**src/rtl/vic_ack_ctrl_if.sv**
```systemverilog
// Bus bundle for the interrupt acknowledge controller. It carries the
// peripheral sources, the arbiter loop and the CPU handshake.
// The slave modport is the controller; master is the surrounding system.
interface vic_ack_ctrl_if;
  logic [15:0] irq_src;
  logic [15:0] irq_edge;
  logic [15:0] irq_enable;
  logic        nv_irq_src;
  logic [15:0] v_pending;
  logic        nv_pending;
  logic        arb_request;
  logic        arb_is_nv;
  logic [3:0]  arb_handler_num;
  logic        cpu_irq;
  logic        cpu_ack;
  logic [3:0]  cpu_vector;
  logic        cpu_vector_nv;
  logic        cpu_vector_valid;
  logic        cpu_eoi;
  logic [15:0] in_service;
  logic        busy;

  modport slave (
    input  irq_src, irq_edge, irq_enable, nv_irq_src,
    input  arb_request, arb_is_nv, arb_handler_num,
    input  cpu_ack, cpu_eoi,
    output v_pending, nv_pending, cpu_irq, cpu_vector, cpu_vector_nv,
    output cpu_vector_valid, in_service, busy
  );

  modport master (
    output irq_src, irq_edge, irq_enable, nv_irq_src,
    output arb_request, arb_is_nv, arb_handler_num,
    output cpu_ack, cpu_eoi,
    input  v_pending, nv_pending, cpu_irq, cpu_vector, cpu_vector_nv,
    input  cpu_vector_valid, in_service, busy
  );
endinterface

```
**src/rtl/vic_ack_ctrl.sv**
```systemverilog
// Vectored interrupt acknowledge controller: collects edge/level pending
// state for 16 vectored sources plus one non-vectored source, presents it
// to an external arbiter, and runs the CPU irq/ack/vector/eoi handshake.
// A single interrupt is serviced at a time (no nesting).
module vic_ack_ctrl #(
  parameter int unsigned ACK_TIMEOUT = 255
) (
  input logic          clk,
  input logic          rst,
  vic_ack_ctrl_if.slave bus
);
  typedef enum logic [1:0] {IDLE, REQ, VEC, SERVICE} state_e;

  // Counter value seen on the last REQ cycle before giving up.
  localparam logic [7:0] TO_LAST = 8'(ACK_TIMEOUT - 1);

  state_e      state_q, state_d;
  logic [15:0] src_q;
  logic [15:0] epend_q, epend_d;
  logic [15:0] pending;
  logic [15:0] ack_clr;
  logic        nv_q;
  logic [7:0]  cnt_q, cnt_d;
  logic [3:0]  vec_q, vec_d;
  logic        vec_nv_q, vec_nv_d;
  logic [15:0] insvc_q, insvc_d;

  // Level sources follow the sampled input; edge sources use the sticky bit.
  assign pending        = (bus.irq_edge & epend_q) | (~bus.irq_edge & src_q);
  assign bus.v_pending  = pending & bus.irq_enable;
  assign bus.nv_pending = nv_q;

  assign bus.cpu_irq          = (state_q == REQ);
  assign bus.cpu_vector_valid = (state_q == VEC);
  assign bus.busy             = (state_q == VEC) || (state_q == SERVICE);
  assign bus.cpu_vector       = vec_q;
  assign bus.cpu_vector_nv    = vec_nv_q;
  assign bus.in_service       = insvc_q;

  // Edge pending: a new edge sets, an ack of that source clears; the set
  // wins so an edge landing in the ack cycle is never lost.
  always_comb begin
    epend_d = (epend_q & ~ack_clr) | (bus.irq_src & ~src_q & bus.irq_edge);
  end

  // Handshake sequencing: request, capture vector on ack, service until eoi.
  always_comb begin
    state_d  = state_q;
    cnt_d    = cnt_q;
    vec_d    = vec_q;
    vec_nv_d = vec_nv_q;
    insvc_d  = insvc_q;
    ack_clr  = '0;
    unique case (state_q)
      IDLE: begin
        if (bus.arb_request) begin
          state_d = REQ;
          cnt_d   = '0;
        end
      end
      REQ: begin
        // Ack beats both request withdrawal and timeout.
        if (bus.cpu_ack) begin
          vec_d    = bus.arb_handler_num;
          vec_nv_d = bus.arb_is_nv;
          if (bus.arb_is_nv) begin
            insvc_d = '0;
          end else begin
            ack_clr = 16'(1) << bus.arb_handler_num;
            insvc_d = 16'(1) << bus.arb_handler_num;
          end
          state_d = VEC;
        end else if (!bus.arb_request || cnt_q == TO_LAST) begin
          state_d = IDLE;
        end else begin
          cnt_d = cnt_q + 8'd1;
        end
      end
      VEC: state_d = SERVICE;
      SERVICE: begin
        if (bus.cpu_eoi) begin
          insvc_d = '0;
          state_d = IDLE;
        end
      end
      default: state_d = IDLE;
    endcase
  end

  // State and datapath registers; reset abandons any in-flight interrupt.
  always_ff @(posedge clk or posedge rst) begin
    if (rst) begin
      state_q  <= IDLE;
      src_q    <= '0;
      epend_q  <= '0;
      nv_q     <= 1'b0;
      cnt_q    <= '0;
      vec_q    <= '0;
      vec_nv_q <= 1'b0;
      insvc_q  <= '0;
    end else begin
      state_q  <= state_d;
      src_q    <= bus.irq_src;
      epend_q  <= epend_d;
      nv_q     <= bus.nv_irq_src;
      cnt_q    <= cnt_d;
      vec_q    <= vec_d;
      vec_nv_q <= vec_nv_d;
      insvc_q  <= insvc_d;
    end
  end
endmodule

```
**src/flat_wrapper.sv**
```systemverilog
// flat-port wrapper written by rule: the top's interface ports become plain ports
module vic_ack_ctrl_flat 
#(
  parameter int unsigned ACK_TIMEOUT = 255
)
  (clk, rst, bus_irq_src, bus_irq_edge, bus_irq_enable, bus_nv_irq_src, bus_arb_request, bus_arb_is_nv, bus_arb_handler_num, bus_cpu_ack, bus_cpu_eoi, bus_v_pending, bus_nv_pending, bus_cpu_irq, bus_cpu_vector, bus_cpu_vector_nv, bus_cpu_vector_valid, bus_in_service, bus_busy);
  vic_ack_ctrl_if bus_i ();
  input logic clk;
  input logic rst;
  input wire logic [$bits(bus_i.irq_src)-1:0] bus_irq_src;
  input wire logic [$bits(bus_i.irq_edge)-1:0] bus_irq_edge;
  input wire logic [$bits(bus_i.irq_enable)-1:0] bus_irq_enable;
  input wire logic [$bits(bus_i.nv_irq_src)-1:0] bus_nv_irq_src;
  input wire logic [$bits(bus_i.arb_request)-1:0] bus_arb_request;
  input wire logic [$bits(bus_i.arb_is_nv)-1:0] bus_arb_is_nv;
  input wire logic [$bits(bus_i.arb_handler_num)-1:0] bus_arb_handler_num;
  input wire logic [$bits(bus_i.cpu_ack)-1:0] bus_cpu_ack;
  input wire logic [$bits(bus_i.cpu_eoi)-1:0] bus_cpu_eoi;
  output wire logic [$bits(bus_i.v_pending)-1:0] bus_v_pending;
  output wire logic [$bits(bus_i.nv_pending)-1:0] bus_nv_pending;
  output wire logic [$bits(bus_i.cpu_irq)-1:0] bus_cpu_irq;
  output wire logic [$bits(bus_i.cpu_vector)-1:0] bus_cpu_vector;
  output wire logic [$bits(bus_i.cpu_vector_nv)-1:0] bus_cpu_vector_nv;
  output wire logic [$bits(bus_i.cpu_vector_valid)-1:0] bus_cpu_vector_valid;
  output wire logic [$bits(bus_i.in_service)-1:0] bus_in_service;
  output wire logic [$bits(bus_i.busy)-1:0] bus_busy;
  assign bus_i.irq_src = bus_irq_src;
  assign bus_i.irq_edge = bus_irq_edge;
  assign bus_i.irq_enable = bus_irq_enable;
  assign bus_i.nv_irq_src = bus_nv_irq_src;
  assign bus_i.arb_request = bus_arb_request;
  assign bus_i.arb_is_nv = bus_arb_is_nv;
  assign bus_i.arb_handler_num = bus_arb_handler_num;
  assign bus_i.cpu_ack = bus_cpu_ack;
  assign bus_i.cpu_eoi = bus_cpu_eoi;
  assign bus_v_pending = bus_i.v_pending;
  assign bus_nv_pending = bus_i.nv_pending;
  assign bus_cpu_irq = bus_i.cpu_irq;
  assign bus_cpu_vector = bus_i.cpu_vector;
  assign bus_cpu_vector_nv = bus_i.cpu_vector_nv;
  assign bus_cpu_vector_valid = bus_i.cpu_vector_valid;
  assign bus_in_service = bus_i.in_service;
  assign bus_busy = bus_i.busy;
  vic_ack_ctrl #(.ACK_TIMEOUT(ACK_TIMEOUT)) u_core (.clk(clk), .rst(rst), .bus(bus_i));
endmodule
```
**config.mk**
```make
export PLATFORM = asap7
export DESIGN_NAME = vic_ack_ctrl_flat
export DESIGN_NICKNAME = d
export VERILOG_FILES = /design/src/rtl/vic_ack_ctrl_if.sv /design/src/rtl/vic_ack_ctrl.sv /design/src/flat_wrapper.sv
export SDC_FILE = /design/constraint.sdc
export NUM_CORES = 1
export LEC_CHECK = 0
export BUFFER_PORTS_ARGS = -buffer_cell BUFx2_ASAP7_75t_R
export CAP_MARGIN = 10
export CELL_PAD_IN_SITES_DETAIL_PLACEMENT = 1
export CELL_PAD_IN_SITES_GLOBAL_PLACEMENT = 1
export CORE_MARGIN = 1
export CORE_UTILIZATION = 42
export CORNER = TC
export CTS_CLUSTER_DIAMETER = 20
export DETAILED_ROUTE_END_ITERATION = 6
export PLACE_DENSITY_LB_ADDON = 0.1
export SYNTH_ARGS = -nofsm -noshare
export SYNTH_HDL_FRONTEND = slang
export SYNTH_SLANG_ARGS = --single-unit
```
**constraint.sdc**
```tcl
# times in ps, capacitances in fF
create_clock -name clk -period 330 [get_ports clk]
set_input_delay 66 -clock clk [delete_from_list [all_inputs] [get_ports clk]]
set_output_delay 66 -clock clk [all_outputs]
set_load 3 [all_outputs]
```
# Word level (Yosys, flattened, before mapping)
# Cells that the tools add are included.
# totals
regBits,64
in_bits,59
output_inout_bits,41
word_cells,56
# classes
addsub,1
n_eq_ne,10
n_shift,1
muxes,15
bitwise_logic,11
reduce_logical,10
# ops
op,count
$and A16 B16 Y16,6
$mux W16,5
$not A16 Y16,3
$or A16 B16 Y16,2
$pmux W16 S2,1
$mux W8,3
$pmux W8 S2,1
$shl A1 B4 Y16 const A,1
$ne A2 B2 Y1 const B,5
$add A8 B1 Y8 const B,1
$eq A8 B8 Y1 const B,1
$mux W2,4
$pmux W2 S4,1
$reduce_and A3 Y1,2
$eq A2 B2 Y1 const B,2
$reduce_and A4 Y1,1
$reduce_bool A2 Y1,2
$ne A3 B2 Y1 const B,1
$eq A2 B1 Y1 const B,1
$logic_not A2 Y1,1
$logic_or A1 B1 Y1,2
$reduce_and A2 Y1,1
$logic_not A1 Y1,1

# Depth between registers and ports, before layout
# Gate-level depths: netlist (run 1).
# logic_depth
ltp_word,7
ltp_mapped,6
depth_no_buf,4

# Least setup slack after synthesis (run 1)
# OpenSTA, ideal clock, no wires.
# synth_path
path_type,reg-to-reg
start,register u_core.cnt_q[1]
end,register u_core.cnt_q[4]
setup_time_ps,20.9
arrival_time_ps,254.5
required_time_ps,309.1
path_slack_ps,54.5
stages_incl_launch_ff,7
path_buffers,2
synth_period_minus_slack_ps,275.5
path_cell_list,DFFASRHQNx1 -> BUFx6f -> OR4x1 -> OR5x1 -> BUFx6f -> AOI21x1 -> AO221x2
# synth_between
elab_chain_cells,4
elab_cells_between_ends,8
cone_classes,add/sub (1); eq/ne (2); mux (3); reduce/logical (2)
# synth_rtl
item,line,source
from (decl),vic_ack_ctrl.sv:23,"logic [7:0] cnt_q, cnt_d;"
from (signal assigned),vic_ack_ctrl.sv:106,cnt_q <= cnt_d;
$add A8 B1 Y8 / $eq A8 B8 Y1 (equally long branches),"vic_ack_ctrl.sv:76, vic_ack_ctrl.sv:73",
$mux W8 / $logic_or A1 B1 Y1 (equally long branches),vic_ack_ctrl.sv:73,end else if (!bus.arb_request || cnt_q == TO_LAST) begin
$mux W8 / $ne A2 B2 Y1 (equally long branches),n/a,
$pmux W8 S2 / $reduce_and A4 Y1 (equally long branches),n/a,
# Parallel ways exist; a longest one is shown, timed or not. The select of a mux whose other input is x is not followed.
# A chain may end at the register's enable or synchronous reset.

# Final worst setup path (run 1)
# layout_path
start,register u_core.state_q[0]
end,output bus_cpu_irq
# layout_between
elab_chain_cells,1
# layout_rtl
item,line,source
from (decl),vic_ack_ctrl.sv:17,"state_e state_q, state_d;"
from (signal assigned),vic_ack_ctrl.sv:102,state_q <= state_d;
$eq A2 B1 Y1,vic_ack_ctrl.sv:33,assign bus.cpu_irq = (state_q == REQ);
to (decl),flat_wrapper.sv:21,output wire logic [$bits(bus_i.cpu_irq)-1:0] bus_cpu_irq;
# Every way passes these cells.

==> impl_metrics.json, run 1 <==
{
  "rows": 37,
  "yosysSeqAreaShare_pct": 55.9,
  "die_y_microns": 12.2,
  "dieArea_sq_um": 148,
  "syn_avg_cell_area_sq_um": 0.151,
  "port_buffers": 99,
  "fin_crit_sh_pct": 94.3,
  "first_pass_iters": 2,
  "worstPathRequired_ps": 264,
  "grt_pass1_vias": 3468,
  "swShare_pct": 38.2,
  "grt_pass1_wl_microns": 1620,
  "r2r_slack_ps": 55,
  "hp-class": "in2reg",
  "diodes": 0,
  "crit_type": "reg2out",
  "setup_tns_ps": 0,
  "synthDistinctLibCells": 29,
  "outcome": "completed",
  "grt_max_degree": 30,
  "power.clock.fraction_pct": 24.2,
  "postSynthCellCount": 287,
  "cp.arrival_ps": 245,
  "power.density_nw_per_um2": 10400,
  "cts_sinks": 64,
  "insertion_delay_ps": 63,
  "grt_overflow": 0,
  "drt-initial-drc-count": 99,
  "seq_area_sq_um": 24.3,
  "multiInputGateArea_sq_um": 15.2,
  "numCtsBuffers": 9,
  "fin_crit_ps": 311,
  "place_area_sq_um": 55.3,
  "rsz0062_at_grt": "false",
  "root_buffer": "BUFx2",
  "worst-path-max-fanout": 8,
  "tightest_slew_ps": 133,
  "tritoncts": "done",
  "fin_hold_ws_ps": 15.6,
  "crit_start": "u_core.state_q[0]",
  "via_count": 3349,
  "path_clk_slew_ps": 33,
  "ios": 100,
  "pwr-share-seq_pct": 42.1,
  "r2r_cells": 4,
  "hold_end": "u_core.bus.nv_pending",
  "rr_startpoint": "u_core.cnt_q[2]",
  "combinationalPowerShare_pct": 33.7,
  "drc": 0,
  "syn-cell-area_sq_um": 43.4,
  "slew_viol_final": 0,
  "nFillCells": 776,
  "wl_microns": 979,
  "drv_cap": 0,
  "relSlewSlack_pct": 58.5,
  "yosys_warnings": 1,
  "htreeDepth": 3,
  "worstHoldStart": "bus_nv_irq_src",
  "vias_per_cell": 6.07,
  "leakage_nw": 39.4,
  "ant_nets": 0,
  "dpl.hpwl_microns": 767,
  "start_util_pct": 43.1,
  "die_w_microns": 12.2,
  "layout.nets": 532,
  "irDropWorstVdd_v": 0.00305,
  "track_usage_pct": 8.39,
  "crit_path_end_kind": "primary output",
  "routabilityCongestion": 0.527,
  "fin_area_sq_um": 58.0,
  "layout-drive-gt1-share_pct": 36.8,
  "syn2layout_area_growth_pct": 33.5,
  "p_sw_uw": 231,
  "hold_violations": 0,
  "skew_ps": 5.43,
  "intPower_uw": 374,
  "cts.path.max_buffers": 2,
  "cp-start-kind": "flip-flop",
  "finalSetupViolations": 0,
  "reg2reg_to": "u_core.cnt_q[4]",
  "wire_per_inst_microns": 1.77,
  "core_sq_um": 101,
  "hold_depth": 2,
  "totalPowerFinal_uw": 605,
  "post-cts-setup-buffer-count": 0,
  "max_freq_ghz": 3.21,
  "synth_seq_cells": 64
}
[sequential cells by signal, indices dropped and copies added, names as in the netlist]
register,cells
u_core.bus.nv_pending,1
u_core.src_q,16
u_core.cnt_q,8
u_core.state_q,2
u_core.bus.in_service,16
u_core.epend_q,16
u_core.bus.cpu_vector,4
u_core.bus.cpu_vector_nv,1
[repair_timing]
action                                 CTS  global route
hold buffers                            17             0
setup endpoints to repair                0             1
resized for setup                        0             1
endpoints found under the hold margin   17             0
[power groups by stage]
| stage | combinational (mW) | sequential, mW | clock (mW) |
|---|---|---|---|
| 3_5_place_dp | 0.202 | 0.260 | 0 |
| 3_3_place_gp | 0.201 | 0.259 | 0 |
| 5_1_grt | 0.216 | 0.258 | 0.156 |
| 4_1_cts | 0.206 | 0.254 | 0.148 |
| 2_1_floorplan | 0.152 | 0.252 | 0 |
| 6_report | 0.204 | 0.254 | 0.146 |
[layout make-up]
| cell class | count | share of cell area, % |
|---|---|---|
| clock buffers | 14 | 2.29 |
| repair buffers | 120 | 15.3 |
| tie cells | 64 | 4.83 |
| flip-flops and latches | 64 | 41.8 |
| inverters | 72 | 5.51 |
| well taps | 74 | 3.72 |
| clock inverters | 2 | 0.251 |
| multi-input cells | 142 | 26.3 |
[synthesized netlist by cell type]
| master | n | area share (%) |
|---|---|---|
| AND2x2 | 5 | 1.0 |
| AND3x1 | 9 | 1.8 |
| AND3x2 | 1 | 0.23 |
| AND4x1 | 1 | 0.23 |
| AND5x1 | 2 | 0.54 |
| AO211x2 | 2 | 1.1 |
| AO21x1 | 3 | 0.60 |
| AO221x2 | 3 | 1.1 |
| AO22x1 | 1 | 0.30 |
| AO31x2 | 1 | 0.54 |
| AO32x1 | 16 | 4.3 |
| AOI21x1 | 2 | 0.54 |
| BUFx2 | 6 | 1.0 |
| BUFx6f | 2 | 0.67 |
| DFFASRHQNx1 | 64 | 56 |
| INVx1 | 71 | 7.2 |
| INVx2 | 1 | 0.13 |
| NAND2x1 | 24 | 4.8 |
| NAND3x1 | 1 | 0.37 |
| NOR2x1 | 3 | 0.60 |
| OA211x2 | 17 | 4.6 |
| OA21x2 | 5 | 1.2 |
| OA31x2 | 1 | 0.50 |
| OAI21x1 | 16 | 4.3 |
| OR2x2 | 2 | 0.40 |
| OR3x1 | 12 | 2.4 |
| OR4x1 | 12 | 2.8 |
| OR5x1 | 3 | 0.81 |
| TIEHIx1 | 1 | 0.10 |
[worst max path at each step]
stage | slack (ps) | depth (start not counted) | endpoint
2_1_floorplan | 55 | 6 | u_core.cnt_q[4]
3_3_place_gp | 60 | 4 | u_core.cnt_q[7]
3_5_place_dp | 57 | 4 | u_core.cnt_q[4]
4_1_cts | 5 | 3 | bus_cpu_irq
5_1_grt | 4 | 3 | bus_cpu_irq
6_report | 19 | 3 | bus_cpu_irq
[critical path, cell delays in order (launching register included)]
cell,delay (ps)
DFFASRHQNx1,88
INVx2,31
AND2x2,35
BUFx2,27
[cells by family (layout without fill, tap and decap cells)]
group           Yosys count  after routing  share of synthesized area, %
flops                    64             64                          55.9
other cells               1             64                         0.101
simple gates             75             75                          16.1
compound gates           67             67                          19.0
buf+inv                  80            208                          8.96
[metrics by stage]
stage	util (%)	cells	worst slack, ps
6_report	57.5	552	18.9
5_1_grt	57.5	552	4.24
4_1_cts	57.5	552	5.43
3_5_place_dp	54.8	519	57.0
3_3_place_gp	54.8	519	59.9
2_1_floorplan	-	350	54.5
[metal layers]
| metal | GRT usage (%) | routed length, microns | vias to the layer above |
|---|---|---|---|
| M7 | 0 | 0 | - |
| M6 | 0 | 0 | 0 |
| M5 | 4.67 | 71 | 0 |
| M4 | 2.99 | 83 | 66 |
| M3 | 16.0 | 459 | 192 |
| M2 | 18.1 | 365 | 1809 |
| M1 | - | - | 1282 |
[placed cells by master (no fill, tap or decap), types with 2 or more instances in the layout]
| master | synthesis | layout |
|---|---|---|
| BUFx2 | 6 | 127 |
| INVx1 | 71 | 69 |
| DFFASRHQNx1 | 64 | 64 |
| TIEHIx1 | 1 | 64 |
| NAND2x1 | 24 | 24 |
| OA211x2 | 17 | 17 |
| OAI21x1 | 16 | 16 |
| AO32x1 | 16 | 16 |
| OR4x1 | 12 | 12 |
| OR3x1 | 12 | 12 |
| AND3x1 | 9 | 9 |
| AND2x2 | 5 | 5 |
| OA21x2 | 5 | 5 |
| OR5x1 | 3 | 3 |
| INVx2 | 1 | 3 |
| AO21x1 | 3 | 3 |
| NOR2x1 | 3 | 3 |
| AO221x2 | 3 | 3 |
| BUFx8 | 0 | 3 |
| BUFx3 | 0 | 3 |
| AOI21x1 | 2 | 2 |
| AND5x1 | 2 | 2 |
| AO211x2 | 2 | 2 |
| OR2x2 | 2 | 2 |
| INVx3 | 0 | 2 |
Note: power is estimated with default switching activity, not from simulation.
==> inputs of run 2 (changes only) <==
--- a/config.mk
+++ b/config.mk
@@ -9,7 +9,7 @@
 export CAP_MARGIN = 10
 export CELL_PAD_IN_SITES_DETAIL_PLACEMENT = 1
 export CELL_PAD_IN_SITES_GLOBAL_PLACEMENT = 1
-export CORE_MARGIN = 1
+export CORE_MARGIN = 3
 export CORE_UTILIZATION = 42
 export CORNER = TC
 export CTS_CLUSTER_DIAMETER = 20
==> impl_metrics.json, run 2 (synthesized netlist as in run 1, its figures left out) <==
{
  "outcome": "completed",
  "tritoncts": "done",
  "crit_path_end_kind": "primary output",
  "relSlewSlack_pct": 69.1,
  "setup_tns_ps": 0,
  "place_inst": 517,
  "worst-path-max-fanout": 8,
  "ios": 100,
  "start_util_pct": 44.3,
  "crit_slowest_cell": "DFFASRHQNx1",
  "cts_sinks": 64,
  "layout.nets": 533,
  "finalSetupViolations": 0,
  "cpPeakStageDelay_ps": 87,
  "p_sw_uw": 231,
  "tightest_slew_ps": 98.9,
  "grt_pass1_vias": 3444,
  "rsz0062_at_grt": "false",
  "vias_per_cell": 6.19,
  "die_w_microns": 16.2,
  "via_count": 3408,
  "drt-initial-drc-count": 56,
  "track_usage_pct": 5.49,
  "skew_ps": 5.61,
  "routabilityCongestion": 0.532,
  "ant_nets": 0,
  "wl_microns": 1200,
  "intPower_uw": 406,
  "leakage_nw": 40.2,
  "grt_max_degree": 32,
  "worstPathRequired_ps": 264,
  "cts.path.max_buffers": 2,
  "layout.cells.non_filler": 551,
  "rows": 36,
  "layout_common_cells": "BUFx2, INVx1, DFFASRHQNx1, TIEHIx1, NAND2x1",
  "cp-start-kind": "flip-flop",
  "insertion_delay_ps": 63,
  "dieArea_sq_um": 261,
  "post-cts-setup-buffer-count": 0,
  "grt_overflow": 0,
  "crit_chain": "INVx2 > AND2x2 > BUFx2",
  "dpl.hpwl_microns": 973,
  "diodes": 0,
  "swShare_pct": 36.2,
  "die_y_microns": 16.2,
  "htreeDepth": 3,
  "port_buffers": 99,
  "cp.arrival_ps": 247,
  "irDropWorstVdd_v": 0.00365,
  "final_util_pct": 59.5,
  "power.density_nw_per_um2": 10900,
  "max_freq_ghz": 3.19,
  "slew_viol_final": 0,
  "fin_crit_ps": 313,
  "final_common_cell": "BUFx2",
  "layout-drive-gt1-share_pct": 37.0,
  "root_buffer": "BUFx2",
  "hold_violations": 0,
  "totalPowerFinal_uw": 637,
  "power.clock.fraction_pct": 27.8,
  "syn2layout_area_growth_pct": 34.4,
  "numCtsBuffers": 9,
  "first_pass_iters": 4,
  "wire_per_inst_microns": 2.18,
  "path_clk_slew_ps": 32,
  "hp-class": "in2reg",
  "drv_cap": 0,
  "drc": 0,
  "core_sq_um": 98.2,
  "fin_crit_sh_pct": 94.9,
  "crit_type": "reg2out",
  "grt_pass1_wl_microns": 1820,
  "pwr-share-seq_pct": 39.8,
  "combinationalPowerShare_pct": 32.4
}
run 2: changes by cell type in the layout (fill, tap and decap cells not counted):
cell	delta
BUFx10	+3
INVx3	-2
run 2: worst paths after layout:
path | start | endpoint | slack, ps | cells past startpoint
max in group asynchronous | rst | u_core.bus.in_service[7] | 227 | 4
setup / recovery | u_core.state_q[0] | bus_cpu_irq | 17 | 3
min in group asynchronous | rst | u_core.cnt_q[1] | 22 | 3
setup reg to reg | u_core.cnt_q[2] | u_core.cnt_q[7] | 44 | 4
hold / removal | bus_irq_src[7] | u_core.src_q[7] | 16 | 2
hold reg to reg | u_core.bus.in_service[3] | u_core.bus.in_service[3] | 55 | 1
run 2: repair_timing:
action                     in CTS  in global routing
hold endpoints to repair       17                  2
resized for setup               0                  1
hold buffers                   17                  1
setup endpoints to repair       0                  1
run 2: per-layer routing:
| metal | GRT usage [%] | vias to the layer above | routed length (microns) |
|---|---|---|---|
| M1 | - | 1284 | - |
| M2 | 9.70 | 1891 | 401 |
| M3 | 10.2 | 168 | 542 |
| M4 | 4.21 | 65 | 153 |
| M5 | 3.11 | 0 | 103 |
| M6 | 0 | 0 | 0 |
| M7 | 0 | - | 0 |
run 2: through the flow:
step / hold slack, ps / setup WS (ps) / area, sq um
after floorplan: 54.8 / 54.5 / 46.2
after global placement: 56.4 / 57.2 / 55.2
after detailed placement: 57.1 / 52.3 / 55.2
after CTS: 2.68 / 1.51 / 58.3
after global routing: 6.77 / 1.29 / 58.4
final: 16.2 / 16.9 / 58.4
run 2: worst max-delay path: cells and delay by family (launching register included):
| family | cells | cell delay [ps] |
|---|---|---|
| buf+inv | 2 | 59 |
| flops | 1 | 87 |
| simple gates | 1 | 35 |
run 2: power groups by stage:
stage | combinational (mW) | clock, mW | sequential (mW)
after global placement | 0.205 | 0 | 0.259
final | 0.207 | 0.177 | 0.253
after detailed placement | 0.206 | 0 | 0.259
after floorplan | 0.152 | 0 | 0.252
after CTS | 0.210 | 0.180 | 0.253
after global routing | 0.220 | 0.187 | 0.256
run 2: area by class of cell:
type,instances,area (sq um)
tap,72,2.10
tie,64,2.80
clock buffer,16,1.87
fill,761,39.8
multi-input combinational,142,15.2
inverter,72,3.19
timing repair buffer,121,8.94
sequential,64,24.3
==> inputs of run 3 (changes only) <==
==> constraint.sdc (replaced) <==
# times in ps, capacitances in fF
create_clock -name clk -period 310 [get_ports clk]
set_input_delay 62 -clock clk [delete_from_list [all_inputs] [get_ports clk]]
set_output_delay 62 -clock clk [all_outputs]
set_load 3 [all_outputs]
==> impl_metrics.json, run 3 (synthesized netlist as in run 1, its figures left out) <==
{
  "place_inst": 519,
  "layout_common_cells": "BUFx2, INVx1, DFFASRHQNx1, TIEHIx1, NAND2x1",
  "dieArea_sq_um": 261,
  "die_w_microns": 16.2,
  "place_area_sq_um": 55.4,
  "drc": 0,
  "crit_type": "reg2out",
  "hp-class": "in2reg",
  "dpl.hpwl_microns": 975,
  "rsz0062_at_grt": "false",
  "root_buffer": "BUFx2",
  "final_common_cell": "BUFx2",
  "rows": 36,
  "cp.arrival_ps": 227,
  "layout.nets": 536,
  "worstPathRequired_ps": 248,
  "relSlewSlack_pct": 68.9,
  "grt_overflow": 0,
  "setup_tns_ps": 0,
  "fin_hold_ws_ps": 10.9,
  "crit_path_end_kind": "primary output",
  "fin_crit_sh_pct": 93.2,
  "power.density_nw_per_um2": 11300,
  "skew_ps": 7.00,
  "irDropWorstVdd_v": 0.00319,
  "drt-initial-drc-count": 35,
  "port_buffers": 99,
  "wire_per_inst_microns": 2.15,
  "hold_violations": 0,
  "core_sq_um": 98.2,
  "vias_per_cell": 6.14,
  "routabilityCongestion": 0.536,
  "cts.path.max_buffers": 2,
  "grt_pass1_vias": 3433,
  "tritoncts": "done",
  "layout.cells.non_filler": 554,
  "drv_cap": 0,
  "worst-path-max-fanout": 8,
  "cts_sinks": 64,
  "intPower_uw": 404,
  "syn2layout_area_growth_pct": 34.2,
  "critPathTopFamily": "flip-flops",
  "crit_slowest_cell": "DFFASRHQNx1",
  "power.clock.fraction_pct": 24.1,
  "totalPowerFinal_uw": 659,
  "combinationalPowerShare_pct": 36.0,
  "path_buf_inv": 2,
  "grt_max_degree": 31,
  "grt_pass1_wl_microns": 1810,
  "outcome": "completed",
  "final_util_pct": 59.4,
  "cpPeakStageDelay_ps": 76,
  "ios": 100,
  "numCtsBuffers": 9,
  "via_count": 3399,
  "htreeDepth": 3,
  "cp-start-kind": "flip-flop",
  "slew_viol_final": 0,
  "pwr-share-seq_pct": 39.9,
  "max_freq_ghz": 3.46,
  "crit_chain": "INVx2 > AND2x2 > BUFx2",
  "swShare_pct": 38.7,
  "finalSetupViolations": 0,
  "setup_slack_ps": 21.0,
  "p_sw_uw": 255,
  "fin_area_sq_um": 58.3,
  "path_clk_slew_ps": 35,
  "insertion_delay_ps": 64,
  "first_pass_iters": 4,
  "tightest_slew_ps": 99.5,
  "die_y_microns": 16.2,
  "ant_nets": 0,
  "fin_crit_ps": 289,
  "track_usage_pct": 5.43,
  "diodes": 0,
  "wl_microns": 1190,
  "layout-drive-gt1-share_pct": 37.3,
  "pre_cts_slack_ps": 37.2,
  "start_util_pct": 44.3,
  "leakage_nw": 40.0
}
[run 3: cell types whose count changed in the layout (fill, tap and decap cells not counted), sizes merged]
| cell | delta |
|---|---|
| INV | +3 |
[run 3: per-layer routing]
layer / global-route usage (%) / wire length, microns / vias up
M1: - / - / 1290
M4: 3.68 / 150 / 67
M3: 9.72 / 509 / 177
M6: 0 / 0 / 0
M5: 3.58 / 121 / 0
M7: 0 / 0 / -
M2: 10.1 / 408 / 1865
[run 3: area by class of cell]
cell class	count	area, sq um
clock inverter	3	0.277
clock buffer	13	1.21
multi-input combinational	142	15.2
tie	64	2.80
sequential	64	24.3
tap	72	2.10
fill	764	39.9
timing repair buffer	124	9.21
inverter	72	3.19
[run 3: path summary, 6_finish.rpt]
check / startpoint / to / slack, ps / cells after the start
min in group asynchronous: rst / u_core.cnt_q[3] / 12 / 2
hold reg to reg: u_core.bus.in_service[2] / u_core.bus.in_service[2] / 55 / 1
setup / recovery: u_core.state_q[0] / bus_cpu_irq / 21 / 3
max in group asynchronous: rst / u_core.src_q[9] / 204 / 3
setup reg to reg: u_core.cnt_q[5] / u_core.cnt_q[4] / 26 / 4
hold / removal: bus_irq_src[12] / u_core.src_q[12] / 11 / 2
[run 3: power by group through the flow]
stage	Sequential (mW)	Clock (mW)	Combinational (mW)
after floorplan	0.268	0	0.162
after CTS	0.265	0.160	0.233
after global routing	0.265	0.169	0.253
after global placement	0.271	0	0.227
final	0.263	0.159	0.237
after detailed placement	0.271	0	0.229
[run 3: timing repair]
item,4_1_cts,5_1_grt
setup buffers,0,2
resized for setup,1,0
hold buffers,17,0
setup endpoints to repair,1,1
hold endpoints to repair,17,0
